==> config.mk <==
export PLATFORM = asap7
export DESIGN_NAME = hls_pp_loop_status_monitor
export DESIGN_NICKNAME = d
export VERILOG_FILES = /design/src/rtl/hls_pp_loop_status_monitor.sv
export SDC_FILE = /design/constraint.sdc
export NUM_CORES = 1
export LEC_CHECK = 0
export ABC_AREA = 0
export BUFFER_PORTS_ARGS = -buffer_cell BUFx2_ASAP7_75t_R
export CAP_MARGIN = 30
export CORE_MARGIN = 2.5
export CORE_UTILIZATION = 44
export CORNER = TC
export CTS_CLUSTER_SIZE = 8
export DETAILED_ROUTE_END_ITERATION = 10
export PLACE_DENSITY = 0.65
export SETUP_SLACK_MARGIN = 20.0
export SLEW_MARGIN = 20
export SYNTH_ARGS = -nofsm -noshare
export SYNTH_HDL_FRONTEND = slang
export SYNTH_SLANG_ARGS = --single-unit
==> constraint.sdc <==
# times in ps, capacitances in fF
create_clock -name clock -period 735 [get_ports clock]
set_input_delay 183.75 -clock clock [delete_from_list [all_inputs] [get_ports clock]]
set_output_delay 183.75 -clock clock [all_outputs]
set_load 2 [all_outputs]
==> src/rtl/hls_pp_loop_status_monitor.sv <==
// hls_pp_loop_status_monitor
//   Passive activity monitor for one HLS block with one pipelined loop. It watches the block's
//   ap_* handshake and the loop FSM state vector. It keeps saturating counters of invocations,
//   latency, iterations, stalls and loop cycles. It never drives the kernel.
// Ports:
//   clock, reset          rising-edge clock, synchronous active-high reset
//   ap_start/ready/done/continue   block handshake being observed
//   finish                end of run; freezes all state until reset
//   cur_state             loop FSM current state (one-hot)
//   pre_loop_state0, post_loop_state0/1 (+valid)   states bracketing the loop
//   iter_start/end_state, loop_quit_state          loop states
//   iter_start/end_enable/block   pipeline enable and block qualifiers
//   quit_at_end           trip count source: 1 = iterations ended, 0 = iterations started
//   mod_* outputs         handshake counts and start-to-done latency
//   loop_* / iter_* / last_trip_cnt   loop statistics
//   frozen, err_flag      finish seen; sticky protocol violation
module hls_pp_loop_status_monitor #(
   parameter int unsigned STATE_W = 5,
   parameter int unsigned CNT_W   = 32
) (
   input  logic               clock,
   input  logic               reset,
   input  logic               ap_start,
   input  logic               ap_ready,
   input  logic               ap_done,
   input  logic               ap_continue,
   input  logic               finish,
   input  logic [STATE_W-1:0] cur_state,
   input  logic [STATE_W-1:0] pre_loop_state0,
   input  logic               pre_states_valid,
   input  logic [STATE_W-1:0] post_loop_state0,
   input  logic [STATE_W-1:0] post_loop_state1,
   input  logic [1:0]         post_states_valid,
   input  logic [STATE_W-1:0] iter_start_state,
   input  logic [STATE_W-1:0] iter_end_state,
   input  logic [STATE_W-1:0] loop_quit_state,
   input  logic               iter_start_enable,
   input  logic               iter_start_block,
   input  logic               iter_end_enable,
   input  logic               iter_end_block,
   input  logic               quit_at_end,
   output logic               mod_busy,
   output logic [CNT_W-1:0]   mod_start_cnt,
   output logic [CNT_W-1:0]   mod_done_cnt,
   output logic [CNT_W-1:0]   mod_ready_cnt,
   output logic [CNT_W-1:0]   mod_last_lat,
   output logic [CNT_W-1:0]   mod_max_lat,
   output logic               loop_active,
   output logic [CNT_W-1:0]   loop_inv_cnt,
   output logic [CNT_W-1:0]   iter_start_cnt,
   output logic [CNT_W-1:0]   iter_end_cnt,
   output logic [CNT_W-1:0]   loop_stall_cnt,
   output logic [CNT_W-1:0]   loop_cycle_cnt,
   output logic [CNT_W-1:0]   last_trip_cnt,
   output logic               frozen,
   output logic               err_flag
);

   localparam logic [1:0] MOD_IDLE      = 2'd0;
   localparam logic [1:0] MOD_RUN       = 2'd1;
   localparam logic [1:0] MOD_WAIT_CONT = 2'd2;
   localparam logic [0:0] L_IDLE        = 1'b0;
   localparam logic [0:0] L_ACTIVE      = 1'b1;
   localparam logic [CNT_W-1:0] CNT_ONE  = CNT_W'(1);
   localparam logic [CNT_W-1:0] CNT_ZERO = '0;

   function automatic logic [CNT_W-1:0] sat_inc(input logic [CNT_W-1:0] v, input logic en);
      sat_inc = (en && !(&v)) ? v + CNT_ONE : v;
   endfunction

   logic [1:0]         mod_state_q, mod_state_d;
   logic [0:0]         loop_state_q, loop_state_d;
   logic [STATE_W-1:0] prev_state_q, prev_state_d;
   logic [CNT_W-1:0]   lat_acc_q, lat_acc_d;
   logic [CNT_W-1:0]   start_cnt_q, start_cnt_d, done_cnt_q, done_cnt_d;
   logic [CNT_W-1:0]   ready_cnt_q, ready_cnt_d, last_lat_q, last_lat_d, max_lat_q, max_lat_d;
   logic [CNT_W-1:0]   inv_cnt_q, inv_cnt_d, is_cnt_q, is_cnt_d, ie_cnt_q, ie_cnt_d;
   logic [CNT_W-1:0]   stall_cnt_q, stall_cnt_d, cycle_cnt_q, cycle_cnt_d, trip_q, trip_d;
   logic [CNT_W-1:0]   starts_inv_q, starts_inv_d, ends_inv_q, ends_inv_d;
   logic               frozen_q, err_q, err_d;

   logic               lat_rec;
   logic [CNT_W-1:0]   lat_val;
   logic               start_ev, end_ev, stall, entry, exit_hit, post_hit;
   logic [CNT_W-1:0]   starts_nxt, ends_nxt;

   always_comb begin
      mod_state_d  = mod_state_q;
      lat_acc_d    = lat_acc_q;
      start_cnt_d  = start_cnt_q;
      done_cnt_d   = done_cnt_q;
      ready_cnt_d  = sat_inc(ready_cnt_q, ap_ready);
      err_d        = err_q;
      lat_rec      = 1'b0;
      lat_val      = CNT_ZERO;
      unique case (mod_state_q)
         MOD_IDLE: begin
            if (ap_start) begin
               start_cnt_d = sat_inc(start_cnt_q, 1'b1);
               if (ap_done) begin
                  // Zero-latency call: finished in its own start cycle.
                  done_cnt_d = sat_inc(done_cnt_q, 1'b1);
                  lat_rec    = 1'b1;
                  lat_val    = CNT_ONE;
               end else begin
                  lat_acc_d   = CNT_ONE;
                  mod_state_d = MOD_RUN;
               end
            end else if (ap_done) begin
               err_d = 1'b1;
            end
         end
         MOD_RUN: begin
            lat_acc_d = sat_inc(lat_acc_q, 1'b1);
            if (ap_done) begin
               // Latency includes the done cycle itself.
               done_cnt_d = sat_inc(done_cnt_q, 1'b1);
               lat_rec    = 1'b1;
               lat_val    = lat_acc_d;
               if (!ap_continue) begin
                  mod_state_d = MOD_WAIT_CONT;
               end else if (ap_start) begin
                  start_cnt_d = sat_inc(start_cnt_q, 1'b1);
                  lat_acc_d   = CNT_ONE;
               end else begin
                  mod_state_d = MOD_IDLE;
               end
            end
         end
         MOD_WAIT_CONT: begin
            if (ap_continue) mod_state_d = MOD_IDLE;
         end
         default: mod_state_d = MOD_IDLE;
      endcase
      last_lat_d = lat_rec ? lat_val : last_lat_q;
      max_lat_d  = (lat_rec && (lat_val > max_lat_q)) ? lat_val : max_lat_q;
   end

   always_comb begin
      prev_state_d = cur_state;
      start_ev = (cur_state == iter_start_state) & iter_start_enable & ~iter_start_block;
      end_ev   = (cur_state == iter_end_state) & iter_end_enable & ~iter_end_block;
      stall    = (loop_state_q == L_ACTIVE) &
                 ((iter_start_block & iter_start_enable) | (iter_end_block & iter_end_enable));
      post_hit = (post_states_valid[0] & (cur_state == post_loop_state0)) |
                 (post_states_valid[1] & (cur_state == post_loop_state1));
      entry    = pre_states_valid & (prev_state_q == pre_loop_state0) &
                 (cur_state == iter_start_state);
      exit_hit = (loop_state_q == L_ACTIVE) & (prev_state_q == loop_quit_state) & post_hit;

      is_cnt_d    = sat_inc(is_cnt_q, start_ev);
      ie_cnt_d    = sat_inc(ie_cnt_q, end_ev);
      stall_cnt_d = sat_inc(stall_cnt_q, stall);
      cycle_cnt_d = sat_inc(cycle_cnt_q, loop_state_q == L_ACTIVE);
      starts_nxt  = sat_inc(starts_inv_q, start_ev);
      ends_nxt    = sat_inc(ends_inv_q, end_ev);

      loop_state_d = loop_state_q;
      inv_cnt_d    = inv_cnt_q;
      trip_d       = trip_q;
      starts_inv_d = starts_nxt;
      ends_inv_d   = ends_nxt;
      // Exit is resolved before entry so a same-cycle exit/re-entry starts a fresh invocation.
      if (exit_hit) begin
         trip_d       = quit_at_end ? ends_nxt : starts_nxt;
         loop_state_d = L_IDLE;
      end
      if ((loop_state_d == L_IDLE) && entry) begin
         loop_state_d = L_ACTIVE;
         inv_cnt_d    = sat_inc(inv_cnt_q, 1'b1);
         starts_inv_d = start_ev ? CNT_ONE : CNT_ZERO;
         ends_inv_d   = end_ev ? CNT_ONE : CNT_ZERO;
      end
   end

   always_ff @(posedge clock) begin
      if (reset) begin
         mod_state_q  <= MOD_IDLE;
         loop_state_q <= L_IDLE;
         prev_state_q <= '0;
         lat_acc_q    <= '0;
         start_cnt_q  <= '0;
         done_cnt_q   <= '0;
         ready_cnt_q  <= '0;
         last_lat_q   <= '0;
         max_lat_q    <= '0;
         inv_cnt_q    <= '0;
         is_cnt_q     <= '0;
         ie_cnt_q     <= '0;
         stall_cnt_q  <= '0;
         cycle_cnt_q  <= '0;
         trip_q       <= '0;
         starts_inv_q <= '0;
         ends_inv_q   <= '0;
         frozen_q     <= 1'b0;
         err_q        <= 1'b0;
      end else if (!frozen_q) begin
         mod_state_q  <= mod_state_d;
         loop_state_q <= loop_state_d;
         prev_state_q <= prev_state_d;
         lat_acc_q    <= lat_acc_d;
         start_cnt_q  <= start_cnt_d;
         done_cnt_q   <= done_cnt_d;
         ready_cnt_q  <= ready_cnt_d;
         last_lat_q   <= last_lat_d;
         max_lat_q    <= max_lat_d;
         inv_cnt_q    <= inv_cnt_d;
         is_cnt_q     <= is_cnt_d;
         ie_cnt_q     <= ie_cnt_d;
         stall_cnt_q  <= stall_cnt_d;
         cycle_cnt_q  <= cycle_cnt_d;
         trip_q       <= trip_d;
         starts_inv_q <= starts_inv_d;
         ends_inv_q   <= ends_inv_d;
         frozen_q     <= finish;
         err_q        <= err_d | (ie_cnt_d > is_cnt_d);
      end
   end

   assign mod_busy       = (mod_state_q != MOD_IDLE);
   assign mod_start_cnt  = start_cnt_q;
   assign mod_done_cnt   = done_cnt_q;
   assign mod_ready_cnt  = ready_cnt_q;
   assign mod_last_lat   = last_lat_q;
   assign mod_max_lat    = max_lat_q;
   assign loop_active    = (loop_state_q == L_ACTIVE);
   assign loop_inv_cnt   = inv_cnt_q;
   assign iter_start_cnt = is_cnt_q;
   assign iter_end_cnt   = ie_cnt_q;
   assign loop_stall_cnt = stall_cnt_q;
   assign loop_cycle_cnt = cycle_cnt_q;
   assign last_trip_cnt  = trip_q;
   assign frozen         = frozen_q;
   assign err_flag       = err_q;

endmodule

# After elaboration in Yosys (flattened, before gate mapping)
# Cells that the tools add are included.
# W data, S select, Z words.
[totals]
reg_bits = 458
word_cells = 153
output_inout_bits = 356
input_bits = 50
[op_classes]
eq_ne = 14
reduce_logical = 41
bitwise = 21
addsub = 11
mux = 45
magnitude_cmp = 2
[ops]
columns = ["op", "n"]
rows = [
  ["$mux W32", 21],
  ["$add A32 B1 Y32 const B", 11],
  ["$reduce_and A32 Y1", 11],
  ["$pmux W32 S2", 4],
  ["$gt A32 B32 Y1", 2],
  ["$eq A5 B5 Y1", 6],
  ["$and A1 B1 Y1", 13],
  ["$mux W1", 12],
  ["$mux W2", 6],
  ["$reduce_and A2 Y1", 6],
  ["$ne A2 B2 Y1 const B", 5],
  ["$logic_and A1 B1 Y1", 9],
  ["$reduce_and A4 Y1", 2],
  ["$logic_not A1 Y1", 7],
  ["$pmux W2 S3", 1],
  ["$reduce_and A3 Y1", 2],
  ["$reduce_and A6 Y1", 1],
  ["$not A1 Y1", 5],
  ["$reduce_bool A2 Y1", 2],
  ["$ne A3 B3 Y1 const B", 1],
  ["$or A1 B1 Y1", 3],
  ["$eq A2 B1 Y1 const B", 1],
  ["$eq A2 B2 Y1 const B", 1],
  ["$logic_not A2 Y1", 1],
  ["$pmux W1 S2", 1],
]

# Longest topological paths before layout
# Gate-level depths: netlist of the first run.
[logic_depth]
word_depth = 8
ltp_mapped = 17
depth_no_buf = 13

# Worst setup path after synthesis of the first run
# OpenSTA, ideal clock, no wires.
[synth_timing]
kind = "input to register"
startpoint = "input port cur_state[4]"
endpoint = "register err_q (netlist: err_flag)"
slack_ps = 75.9
n_path_buf = 2
path_stages = 15
arrival_time_ps = 641.6
required_time_ps = 717.6
cell_sequence = "BUFx2 -> XNOR2x2 -> NAND2x1 -> OR5x1 -> AO211x2 -> BUFx3 -> OR3x2 -> OR4x1 -> NAND2x1 -> XNOR2x1 -> AND4x1 -> AND5x2 -> OR2x2 -> OA211x2 -> OA21x2"
[synth_via]
elab_chain_len = 7
[synth_rtl]
columns = ["element", "line", "text"]
rows = [
  ["start: declaration", "28", "input logic [STATE_W-1:0] cur_state,"],
  ["$eq A5 B5 Y1, on equally long branches", "142, 141", ""],
  ["$and A1 B1 Y1, on equally long branches (2 in a row)", "142, 141", ""],
  ["$logic_and A1 B1 Y1", "68", "sat_inc = (en && !(&v)) ? v + CNT_ONE : v;"],
  ["$mux W32", "68", ""],
  ["$gt A32 B32 Y1 (*)", "216", "err_q <= err_d | (ie_cnt_d > is_cnt_d);"],
  ["$or A1 B1 Y1 (*)", "216", ""],
  ["end signal: assignment", "216", ""],
  ["end: declaration", "80", "logic frozen_q, err_q, err_d;"],
]
# Every way passes the cells marked *; elsewhere a longest branch is shown, timed or not.
# A chain may end at the register's enable or synchronous reset.

# Worst setup path in the final report of the first run
[layout_timing]
startpoint = "register lat_acc_q[13]"
endpoint = "register max_lat_q[24] (netlist: mod_max_lat[24])"
[layout_via]
elab_chain_len = 7
[layout_rtl]
columns = ["element", "line", "text"]
rows = [
  ["start: declaration", "74", "logic [CNT_W-1:0] lat_acc_q, lat_acc_d;"],
  ["start signal: assignment", "201", "lat_acc_q <= lat_acc_d;"],
  ["$add A32 B1 Y32 or $reduce_and A32 Y1 (tied branches)", "68", ""],
  ["$mux W32 (*)", "68", ""],
  ["$mux W32 (*)", "115", "if (ap_done) begin"],
  ["$pmux W32 S2 (*)", "96", "unique case (mod_state_q)"],
  ["$gt A32 B32 Y1", "136", "max_lat_d = (lat_rec && (lat_val > max_lat_q)) ? lat_val : max_lat_q;"],
  ["$logic_and A1 B1 Y1", "136", ""],
  ["$reduce_and A2 Y1 (no line)", "-", ""],
  ["end signal: assignment", "206", "max_lat_q <= max_lat_d;"],
  ["end: declaration", "76", "logic [CNT_W-1:0] ready_cnt_q, ready_cnt_d, last_lat_q, last_lat_d, max_lat_q, max_lat_d;"],
]
# Marked as above.

==> impl_results.md, run 1 <==
* H-tree depth at 3
* Core Region at just under 900 um2
* Ratio of final minimum period to clock period at just over 90%
* Synthesized area per cell at roughly 0.12 um2
* Root Buffer: BUFx8
* Tot Pwr at roughly 1900 uW
* Clock skew at roughly 11 ps
* Placer Congestion at about 0.58
* Worst skew pair latency at ~100 ps
* Num CTS Buffers at 67
* DRT M2 WL at about 3.9 mm
* Slew @ Worst Pin at approximately 240 ps
* Switching share of power at 23.79%
* Routed wl M3 at 4.584 mm
* Share of post-route cells with drive strength above 1 at between 30% and 40%
* CP max-delay cell: DFFHQNx1
* Crit-path cells: OR5x1 > OR4x1 > BUFx3 > NOR2x1 > AND2x2 > OA21x2 > XNOR2x2 > OR4x1 > AOI21x1 > AO31x2 > AO221x1 > AOI21x1 > BUFx3 > OR3x1 > NAND2x2
* Seq cells post-synth at around 460
* Critical path data arrival time at ~750 ps
* Clock sinks at 458
* Vias in the first global route at 26,080
* Clock tree buffer depth at 3
* DIE AREA at around 0.0012 mm2
* First-pass GRT wire length at 14.99 mm
* Most frequent cells in the layout: DFFHQNx1 (457), INVx1 (446), BUFx2 (409)
* Crit Path Category: flip-flop to flip-flop
* Synth Warn # at 1
* GRT Util Overall at 9.510%
* Sequential Power Share at about two fifths
* Min Tclk post-route at roughly 670 ps
* Iter 0 DRT Violations at 647
* CTS tree: built
* Crit Path Max Fanout at 27
* DRT Pass-1 Iters at 4
* GR Overflow Total at 0
* RSZ-0062 raised after global routing: no
* Rel. slew slack at around 26%
* Fin. max-slew vios at 0
* WL M4 at ~1.1 mm
* Port bufs at between 400 and 500
* Multi-input gate area at about 230 um2
* Critical Path Sink Type: flip-flop
* Critical path required time at between 800 and 900 ps
* Psw at 441.9 uW
* Remaining DRCs at 0
* Unique masters post-synth at between 40 and 50
* ANT nets after route at 0
* Chip width at between 30 and 40 um
* Seq. cell area at 133.6 um2
* Fin nets at ~3,600
* Vias per inst at around 7.7
* Post-CTS sizing at 0
* Hold Path Stages at 1
* Via count at 29,540
* Max cap viols at 0
* CTS Hold Bufs at 0
* Ys flop type: DFFHQNx1
* Largest net degree at the start of global routing at 110
* Int Power at 1415 uW
* PD cells at between 4000 and 5000 mW/mm2
* Area Growth Syn to Fin at 13.18%
* Hold Fails Final Rpt at 0
* Fmax at between 1 and 1.5 GHz
* DRT Wirelength at roughly 10 mm
* Critical path's largest stage delay at a little over 70 ps
* Avg WL per Cell at between 2 and 3 um
* Setup bufs post-CTS at 0
* Min-Delay Path Class: flip-flop to flip-flop
* Leak pwr at about 0.45 uW
* Sequential element share of the synthesized area at between 30% and 40%
* Starting Density at between 40 and 50%
* Final setup fails at 0
* Io pins at between 400 and 500
* Antenna diode count at 0
* Status: finished clean
* Die Y at between 30 and 40 um
* Reg clk slew, reported paths at between 9 and 10 ps
* Setup TNS at 0 ps
* VDD IR max at 2.022 mV
* FILL cells at 4,633
* Clock group share of total power at roughly half
* Placement row count at ~110
* R2R setup slack at approximately 65 ps
* Post-synth ARST share at 0%
* Critical Path Start Type: flip-flop
* Commonest non-fill, non-tap cell in the layout: DFFHQNx1
* Post-Syn Instances at between 3,000 and 4,000
* Post-Syn Area at 391.5 um2
* Logic gate share of total power at under 10%
* Worst Reg-to-Reg Cells at 15
* Net Count, Synth at 3,245
* Hpwl dp at 7.515 mm
## cell type report
cell class              instances  share of cell area [%]
multi-input cells            2119                   50.91
flip-flops and latches        458                   30.15
repair buffers                450                   7.679
clock buffers                  72                   4.636
inverters                     448                   4.439
well taps                     273                   1.796
clock inverters                 6                  0.3981
## through the flow
stage          cell area [um2]  hold WS [ps]  utilization, %  setup WS [ps]  cells
2_1_floorplan            391.5         54.61               -          75.94   3195
3_3_place_gp             420.4         55.76           48.01          33.65   3745
3_5_place_dp             420.4         56.67           48.01          33.17   3745
4_1_cts                  442.7         56.82           50.56          67.51   3823
5_1_grt                  443.1         58.92           50.61          44.81   3826
6_report                 443.1         56.02           50.61          64.78   3826
## cell usage after synthesis (all sizes together) (3+ instances only)
library cell	n	area (um2)
DFFHQN	458	133.6
INV	448	19.60
NAND2	223	19.80
OR3	215	18.82
AND3	209	18.28
BUF	170	12.79
XNOR2	166	26.65
NOR2	165	14.43
AND2	131	11.46
AO21	129	11.30
OA211	116	13.53
OR2	114	9.973
OR4	113	11.53
OA21	95	9.696
OAI21	81	9.448
AOI21	44	5.132
AOI22	42	6.124
OAI22	39	5.686
OR5	38	4.432
AOI211	31	5.424
AND4	29	2.960
XOR2	23	3.689
MAJ	22	2.887
AO22	18	2.362
NOR3	17	2.726
AND5	11	1.458
AO221	11	1.604
AO32	11	1.283
NAND3	8	1.283
AO31	4	0.9331
AO211	3	0.6998
AOI221	3	0.6124
OA222	3	0.5249
## registers in the layout (all words and copies together) (netlist names), 2 cells and up
signal	count
loop_stall_cnt	32
lat_acc_q	32
mod_done_cnt	32
iter_end_cnt	32
ends_inv_q	32
mod_last_lat	32
mod_ready_cnt	32
starts_inv_q	32
prev_state_q	5
loop_inv_cnt	32
mod_max_lat	32
mod_start_cnt	32
mod_state_q	2
last_trip_cnt	32
iter_start_cnt	32
loop_cycle_cnt	32
## cell families after synthesis
group / synth area share (%)
adders and majority gates: 0.7373
AOI/OAI and AO/OA: 19.20
and+or+nand+nor: 29.93
DFF: 34.11
xor gates and xnor gates: 7.750
buffers and inverters: 8.271
## final timing paths
kind / from / endpoint
setup / recovery: lat_acc_q[13] / mod_max_lat[24]
setup reg to reg: lat_acc_q[13] / mod_max_lat[24]
hold / removal: mod_start_cnt[31] / mod_start_cnt[31]
hold reg to reg: mod_start_cnt[31] / mod_start_cnt[31]
## critical path: cells and delay by family (launching register included)
family,cells,cell delay (ps)
AND/OR/NAND/NOR,7,290
AO/OA/AOI/OAI,5,169
buffers and inverters,2,73
flip-flops,1,71
XOR/XNOR,1,38
## power groups by stage
stage	Clock, uW	Combinational [uW]	Sequential (uW)
CTS	942	156	770
global route	971	163	770
global placement	0	155	786
floorplan	0	128	783
detailed placement	0	155	786
finish	932	156	770
## per-layer routing
metal | part of all wire (%) | GRT usage, %
M2 | 39 | 21.77
M3 | 46 | 18.06
M4 | 11 | 4.055
M5 | 4.3 | 2.593
M6 | 0 | 0
M7 | 0 | 0
(Power assumes the default switching activity.)
==> run 2, diff against run 1 <==
==> constraint.sdc (replaced) <==
# times in ps, capacitances in fF
create_clock -name clock -period 735 [get_ports clock]
set_input_delay 36.75 -clock clock [delete_from_list [all_inputs] [get_ports clock]]
set_output_delay 36.75 -clock clock [all_outputs]
set_load 2 [all_outputs]
==> run 2 against run 1 <==
Effect of this change:
- routed wire length decreased by 0.91%
- register-to-register slack better by 19 ps
- core utilization is 0.093 points lower
- global-route usage is essentially flat
- non-clock buffer count grew 2
- clock-buffer cell count rose by 2
- first-iteration DRC count is 1.7% higher
- combinational power hardly changed
- final cell count about the same
- sequential share of layout area increased by 0.056 points
- worst hold slack worse by 50 ps
- clock skew is 0.61 ps lower
- largest cell class unchanged
- highest routed layer unchanged
==> impl_results.md, run 2 (same netlist as run 1, synthesis figures left out) <==
* Root Buffer: BUFx8
* Setup TNS at 0 ps
* Worst skew pair latency at 99 ps
* FILL cells at 4,536
* R2R setup slack at around 84 ps
* Avg WL per Cell at 2.601 um
* Io pins at 406
* Vias in the first global route at ~26,000
* Min-Delay Path Class: input port to flip-flop
* CTS tree: built
* Fmax at around 1.5 GHz
* Clock sinks at 458
* Via count at slightly below 30,000
* Setup bufs post-CTS at 0
* Crit Path Category: flip-flop to flip-flop
* Final WS setup at between 80 and 90 ps
* Core Region at slightly below 900 um2
* H-tree depth at 3
* Busiest grt layer: M2
* Status: finished clean
* Starting Density at between 40 and 50%
* Max cap viols at 0
* Reg clk slew, reported paths at approximately 11 ps
* Critical Path Start Type: flip-flop
* DIE AREA at approximately 0.0012 mm2
* Routed wl M3 at ~4.5 mm
* Commonest non-fill, non-tap cell in the layout: DFFHQNx1
* Vias per inst at between 7 and 8
* Hold Startpoint: ap_continue
* Port bufs at approximately 410
* Worst slack at placement at approximately 89 ps
* Hold Fails Final Rpt at 0
* Final setup fails at 0
* ANT nets after route at 0
* Fin. max-slew vios at 0
* Num CTS Buffers at between 60 and 70
* Critical path required time at between 800 and 900 ps
* Die Y at approximately 35 um
* M4 Use GR at a little over 4%
* Fin nets at approximately 3,600
* PD cells at about 4200 mW/mm2
* Remaining DRCs at 0
* Rel. slew slack at roughly 18%
* Reg2reg end: err_flag
* RSZ-0062 raised after global routing: no
* Antenna diode count at 0
* M3 Usage GRT at 17.80%
* Largest net degree at the start of global routing at between 100 and 150
* Critical Path Sink Type: flip-flop
* Chip width at 34.83 um
* CP startpoint: iter_end_cnt[0]
* Clock skew at about 10 ps
* Area Growth Syn to Fin at 12.97%
* FF-to-FF Start: iter_end_cnt[0]
* GRT Util Overall at 9.471%
* M2 GRT Util at a little over a fifth
* Min-Delay Endpoint: mod_state_q[1]
* First-pass GRT wire length at ~15 mm
* Slew @ Worst Pin at approximately 260 ps
* Finished Cell Area at 442.3 um2
* DRT Wirelength at 9.953 mm
* DRT Pass-1 Iters at 4
* Share of post-route cells with drive strength above 1 at between 30% and 40%
* Worst Reg-to-Reg Cells at 13
* Leak pwr at around 0.45 uW
* Post-CTS sizing at 0
* Iter 0 DRT Violations at about 660
* WL M4 at approximately 1.0 mm
* CTS Hold Bufs at 18
* Min Tclk post-route at roughly 650 ps
* VDD IR max at between 2 and 2.5 mV
* Hold Path Stages at 5
* Hpwl dp at 7.393 mm
* Most frequent cells in the layout: DFFHQNx1 (457), INVx1 (446), BUFx2 (427)
* Ratio of final minimum period to clock period at ~89%
* GR Overflow Total at 0
* Placer Congestion at 0.5743
* DRT M2 WL at 3.995 mm
* Post-placement cell area at roughly 420 um2
* Clock tree buffer depth at 3
* Crit Path Max Fanout at 23
* Placement row count at approximately 110
* Critical path data arrival time at ~740 ps
[run 2: how the worst max path moves through the flow]
stage / end / slack [ps]
3_3_place_gp: mod_max_lat[9] / 92
2_1_floorplan: mod_max_lat[3] / 150
5_1_grt: err_flag / 68
4_1_cts: mod_max_lat[9] / 87
6_report: err_flag / 84
3_5_place_dp: mod_max_lat[9] / 89
[run 2: power breakdown]
part | internal, uW | switching [uW]
clock | 604 | 330
sequential | 758 | 11.5
combinational | 64.3 | 91.0
total | 1430 | 432
[run 2: area by class of cell]
class	count	area, um2	share of cell area [%]
clock buffer	74	21.18	4.790
inverter	448	19.67	4.447
clock inverter	3	0.3937	0.08900
tap	273	7.961	1.800
multi-input combinational	2119	225.6	51.00
sequential	458	133.6	30.20
timing repair buffer	452	33.94	7.674
[run 2: worst max-delay path, stage by stage (launching register included)]
cell and delay (ps):
DFFHQNx1 78, OR4x1 57, OR5x1 76, NOR3x1 32, AO211x2 80, NOR2x1 44
XNOR2x2 43, OA211x2 40, OR5x1 44, AO21x1 24, AO221x1 34, AO21x1 23
OA211x2 30, OA21x2 24
[run 2: through the flow]
step	util [%]	hold slack (ps)	power, uW	std cells
detailed placement	47.88	56.70	940.6	3731
global placement	47.88	55.94	940.3	3731
CTS	50.50	0.2858	1871	3826
finish	50.51	6.208	1860	3827
floorplan	-	47.44	911.2	3195
global route	50.51	2.965	1905	3827
[run 2: metal layers]
layer	up-vias	share of wire, %
M4	356	10
M1	11530	-
M2	16000	40
M6	0	0
M7	-	0
M3	1551	45
M5	0	4.5
==> run 3, diff against run 2 <==
--- a/config.mk
+++ b/config.mk
@@ -9,11 +9,11 @@
 export BUFFER_PORTS_ARGS = -buffer_cell BUFx2_ASAP7_75t_R
 export CAP_MARGIN = 30
 export CORE_MARGIN = 2.5
-export CORE_UTILIZATION = 44
+export CORE_UTILIZATION = 34
 export CORNER = TC
 export CTS_CLUSTER_SIZE = 8
 export DETAILED_ROUTE_END_ITERATION = 10
-export PLACE_DENSITY = 0.65
+export PLACE_DENSITY = 0.54
 export SETUP_SLACK_MARGIN = 20.0
 export SLEW_MARGIN = 20
 export SYNTH_ARGS = -nofsm -noshare
==> run 3 against run 2 <==
Effect of this change:
- final cell count grew 1.2%
- die area grew 25%
- power grew 0.30%
- sequential power is essentially flat
- setup slack lost 8.8 ps
- via count grew 0.53%
- critical path type unchanged
- largest power group unchanged
==> impl_results.md, run 3 (same netlist as run 1, synthesis figures left out) <==
* Critical path required time at roughly 800 ps
* Slew @ Worst Pin at ~230 ps
* Fin nets at 3,603
* Placer Congestion at approximately 0.57
* Most frequent cells in the layout: DFFHQNx1 (457), INVx1 (446), BUFx2 (428)
* Fin. max-slew vios at 0
* Vias per inst at 7.644
* Leak pwr at between 0.4 and 0.5 uW
* Crit Path Max Fanout at 32
* DIE AREA at 0.001516 mm2
* Critical Path Start Type: flip-flop
* Crit Path Category: flip-flop to flip-flop
* DRT Wirelength at around 11 mm
* RSZ-0062 raised after global routing: no
* Via count at around 30,000
* Vias in the first global route at between 20,000 and 30,000
* First-pass GRT wire length at 15.95 mm
* Remaining DRCs at 0
* Avg WL per Cell at between 2 and 3 um
* Post-placement cell area at 420.9 um2
* Min Tclk post-route at roughly 660 ps
* Area Growth Syn to Fin at 13.57%
* Hold Fails Final Rpt at 0
* H-tree depth at 3
* Critical path data arrival time at between 700 and 800 ps
* PD cells at ~4200 mW/mm2
* Io pins at around 410
* Setup TNS at 0 ps
* Clock tree buffer depth at 3
* Fmax at about 1.5 GHz
* VDD IR max at approximately 1.5 mV
* Num CTS Buffers at 67
* Placement row count at about 120
* Hold Path Stages at 4
* CTS tree: built
* Worst skew pair latency at about 100 ps
* Largest net degree at the start of global routing at 111
* Share of post-route cells with drive strength above 1 at about a third
* GR Overflow Total at 0
* Max cap viols at 0
* Critical Path Sink Type: flip-flop
* Reg clk slew, reported paths at 10 ps
* Root Buffer: BUFx8
* Setup bufs post-CTS at 0
* Worst Reg-to-Reg Cells at 14
* Commonest non-fill, non-tap cell in the layout: DFFHQNx1
* Final WS setup at 75.04 ps
* R2R setup slack at approximately 75 ps
* Core Region at around 0.0011 mm2
* FILL cells at around 5,800
* Rel. slew slack at between 20% and 30%
* Min-Delay Path Class: input port to flip-flop
* Port bufs at between 400 and 500
* Hpwl dp at 8.058 mm
* Clock skew at 9.678 ps
* Status: finished clean
* Clock sinks at ~460
* Finished Cell Area at 444.7 um2
* Final setup fails at 0
* Worst slack at placement at roughly 80 ps
* Starting Density at roughly a third
* GRT Util Overall at under 10%
* Chip width at 38.93 um
* Antenna diode count at 0
* ANT nets after route at 0
* Iter 0 DRT Violations at 566
* Ratio of final minimum period to clock period at between 80% and 90%
* DRT Pass-1 Iters at 4
* Die Y at between 30 and 40 um
[run 3: changes by cell type in the layout (fill, tap and decap cells not counted), sizes merged]
cell / delta
BUF: +7
[run 3: critical path, cell delays in order (launching register included)]
cell	delay, ps
DFFHQNx1	71
OR5x1	63
OR4x1	49
BUFx3	33
NOR2x1	16
AND2x2	62
NOR2x1	33
OA21x2	40
XNOR2x1	24
OR4x1	40
OR3x1	35
OA211x2	37
AO21x2	68
OR3x1	48
NAND2x2	15
[run 3: repair_timing]
| action | CTS | global route |
|---|---|---|
| hold buffers | 19 | 0 |
| resized for setup | 0 | 0 |
| hold endpoints to repair | 37 | 0 |
[run 3: path summary, 6_finish.rpt]
check	start	to
setup / recovery	lat_acc_q[13]	mod_max_lat[3]
hold / removal	ap_start	err_flag
setup reg to reg	lat_acc_q[13]	mod_max_lat[3]
hold reg to reg	mod_start_cnt[31]	mod_start_cnt[31]
[run 3: per-stage QoR]
step | std cells | hold WS [ps] | util, % | total power (uW)
3_3_place_gp | 3773 | 56.15 | 37.12 | 944.0
5_1_grt | 3872 | 4.891 | 39.23 | 1919
6_report | 3872 | 11.41 | 39.23 | 1866
2_1_floorplan | 3195 | 47.44 | - | 911.2
3_5_place_dp | 3774 | 56.65 | 37.13 | 944.3
4_1_cts | 3870 | 0.6786 | 39.16 | 1883
[run 3: power by group]
part           total (uW)  switching (uW)  internal [uW]  leakage (uW)
Sequential            771            12.0            758         0.101
Combinational         159            92.9           65.7         0.318
Clock                 936             332            604        0.0337
[run 3: routing by layer]
metal | track usage [%] | share of wire, % | wire length (um) | up-vias
M6 | 0 | 0 | 0 | 0
M4 | 3.167 | 8.7 | 951 | 364
M2 | 19.17 | 42 | 4518 | 16240
M3 | 15.68 | 45 | 4926 | 1445
M1 | - | - | - | 11550
M5 | 2.457 | 4.4 | 478 | 4
M7 | 0 | 0 | 0 | -
[run 3: final cells by class]
class	count	area, um2	share of cell area (%)
clock inverters	3	0.3937	0.08853
multi-input cells	2119	225.6	50.73
flip-flops and latches	458	133.6	30.04
well taps	311	9.069	2.039
clock buffers	74	21.18	4.764
inverters	448	19.67	4.423
repair buffers	459	35.18	7.912
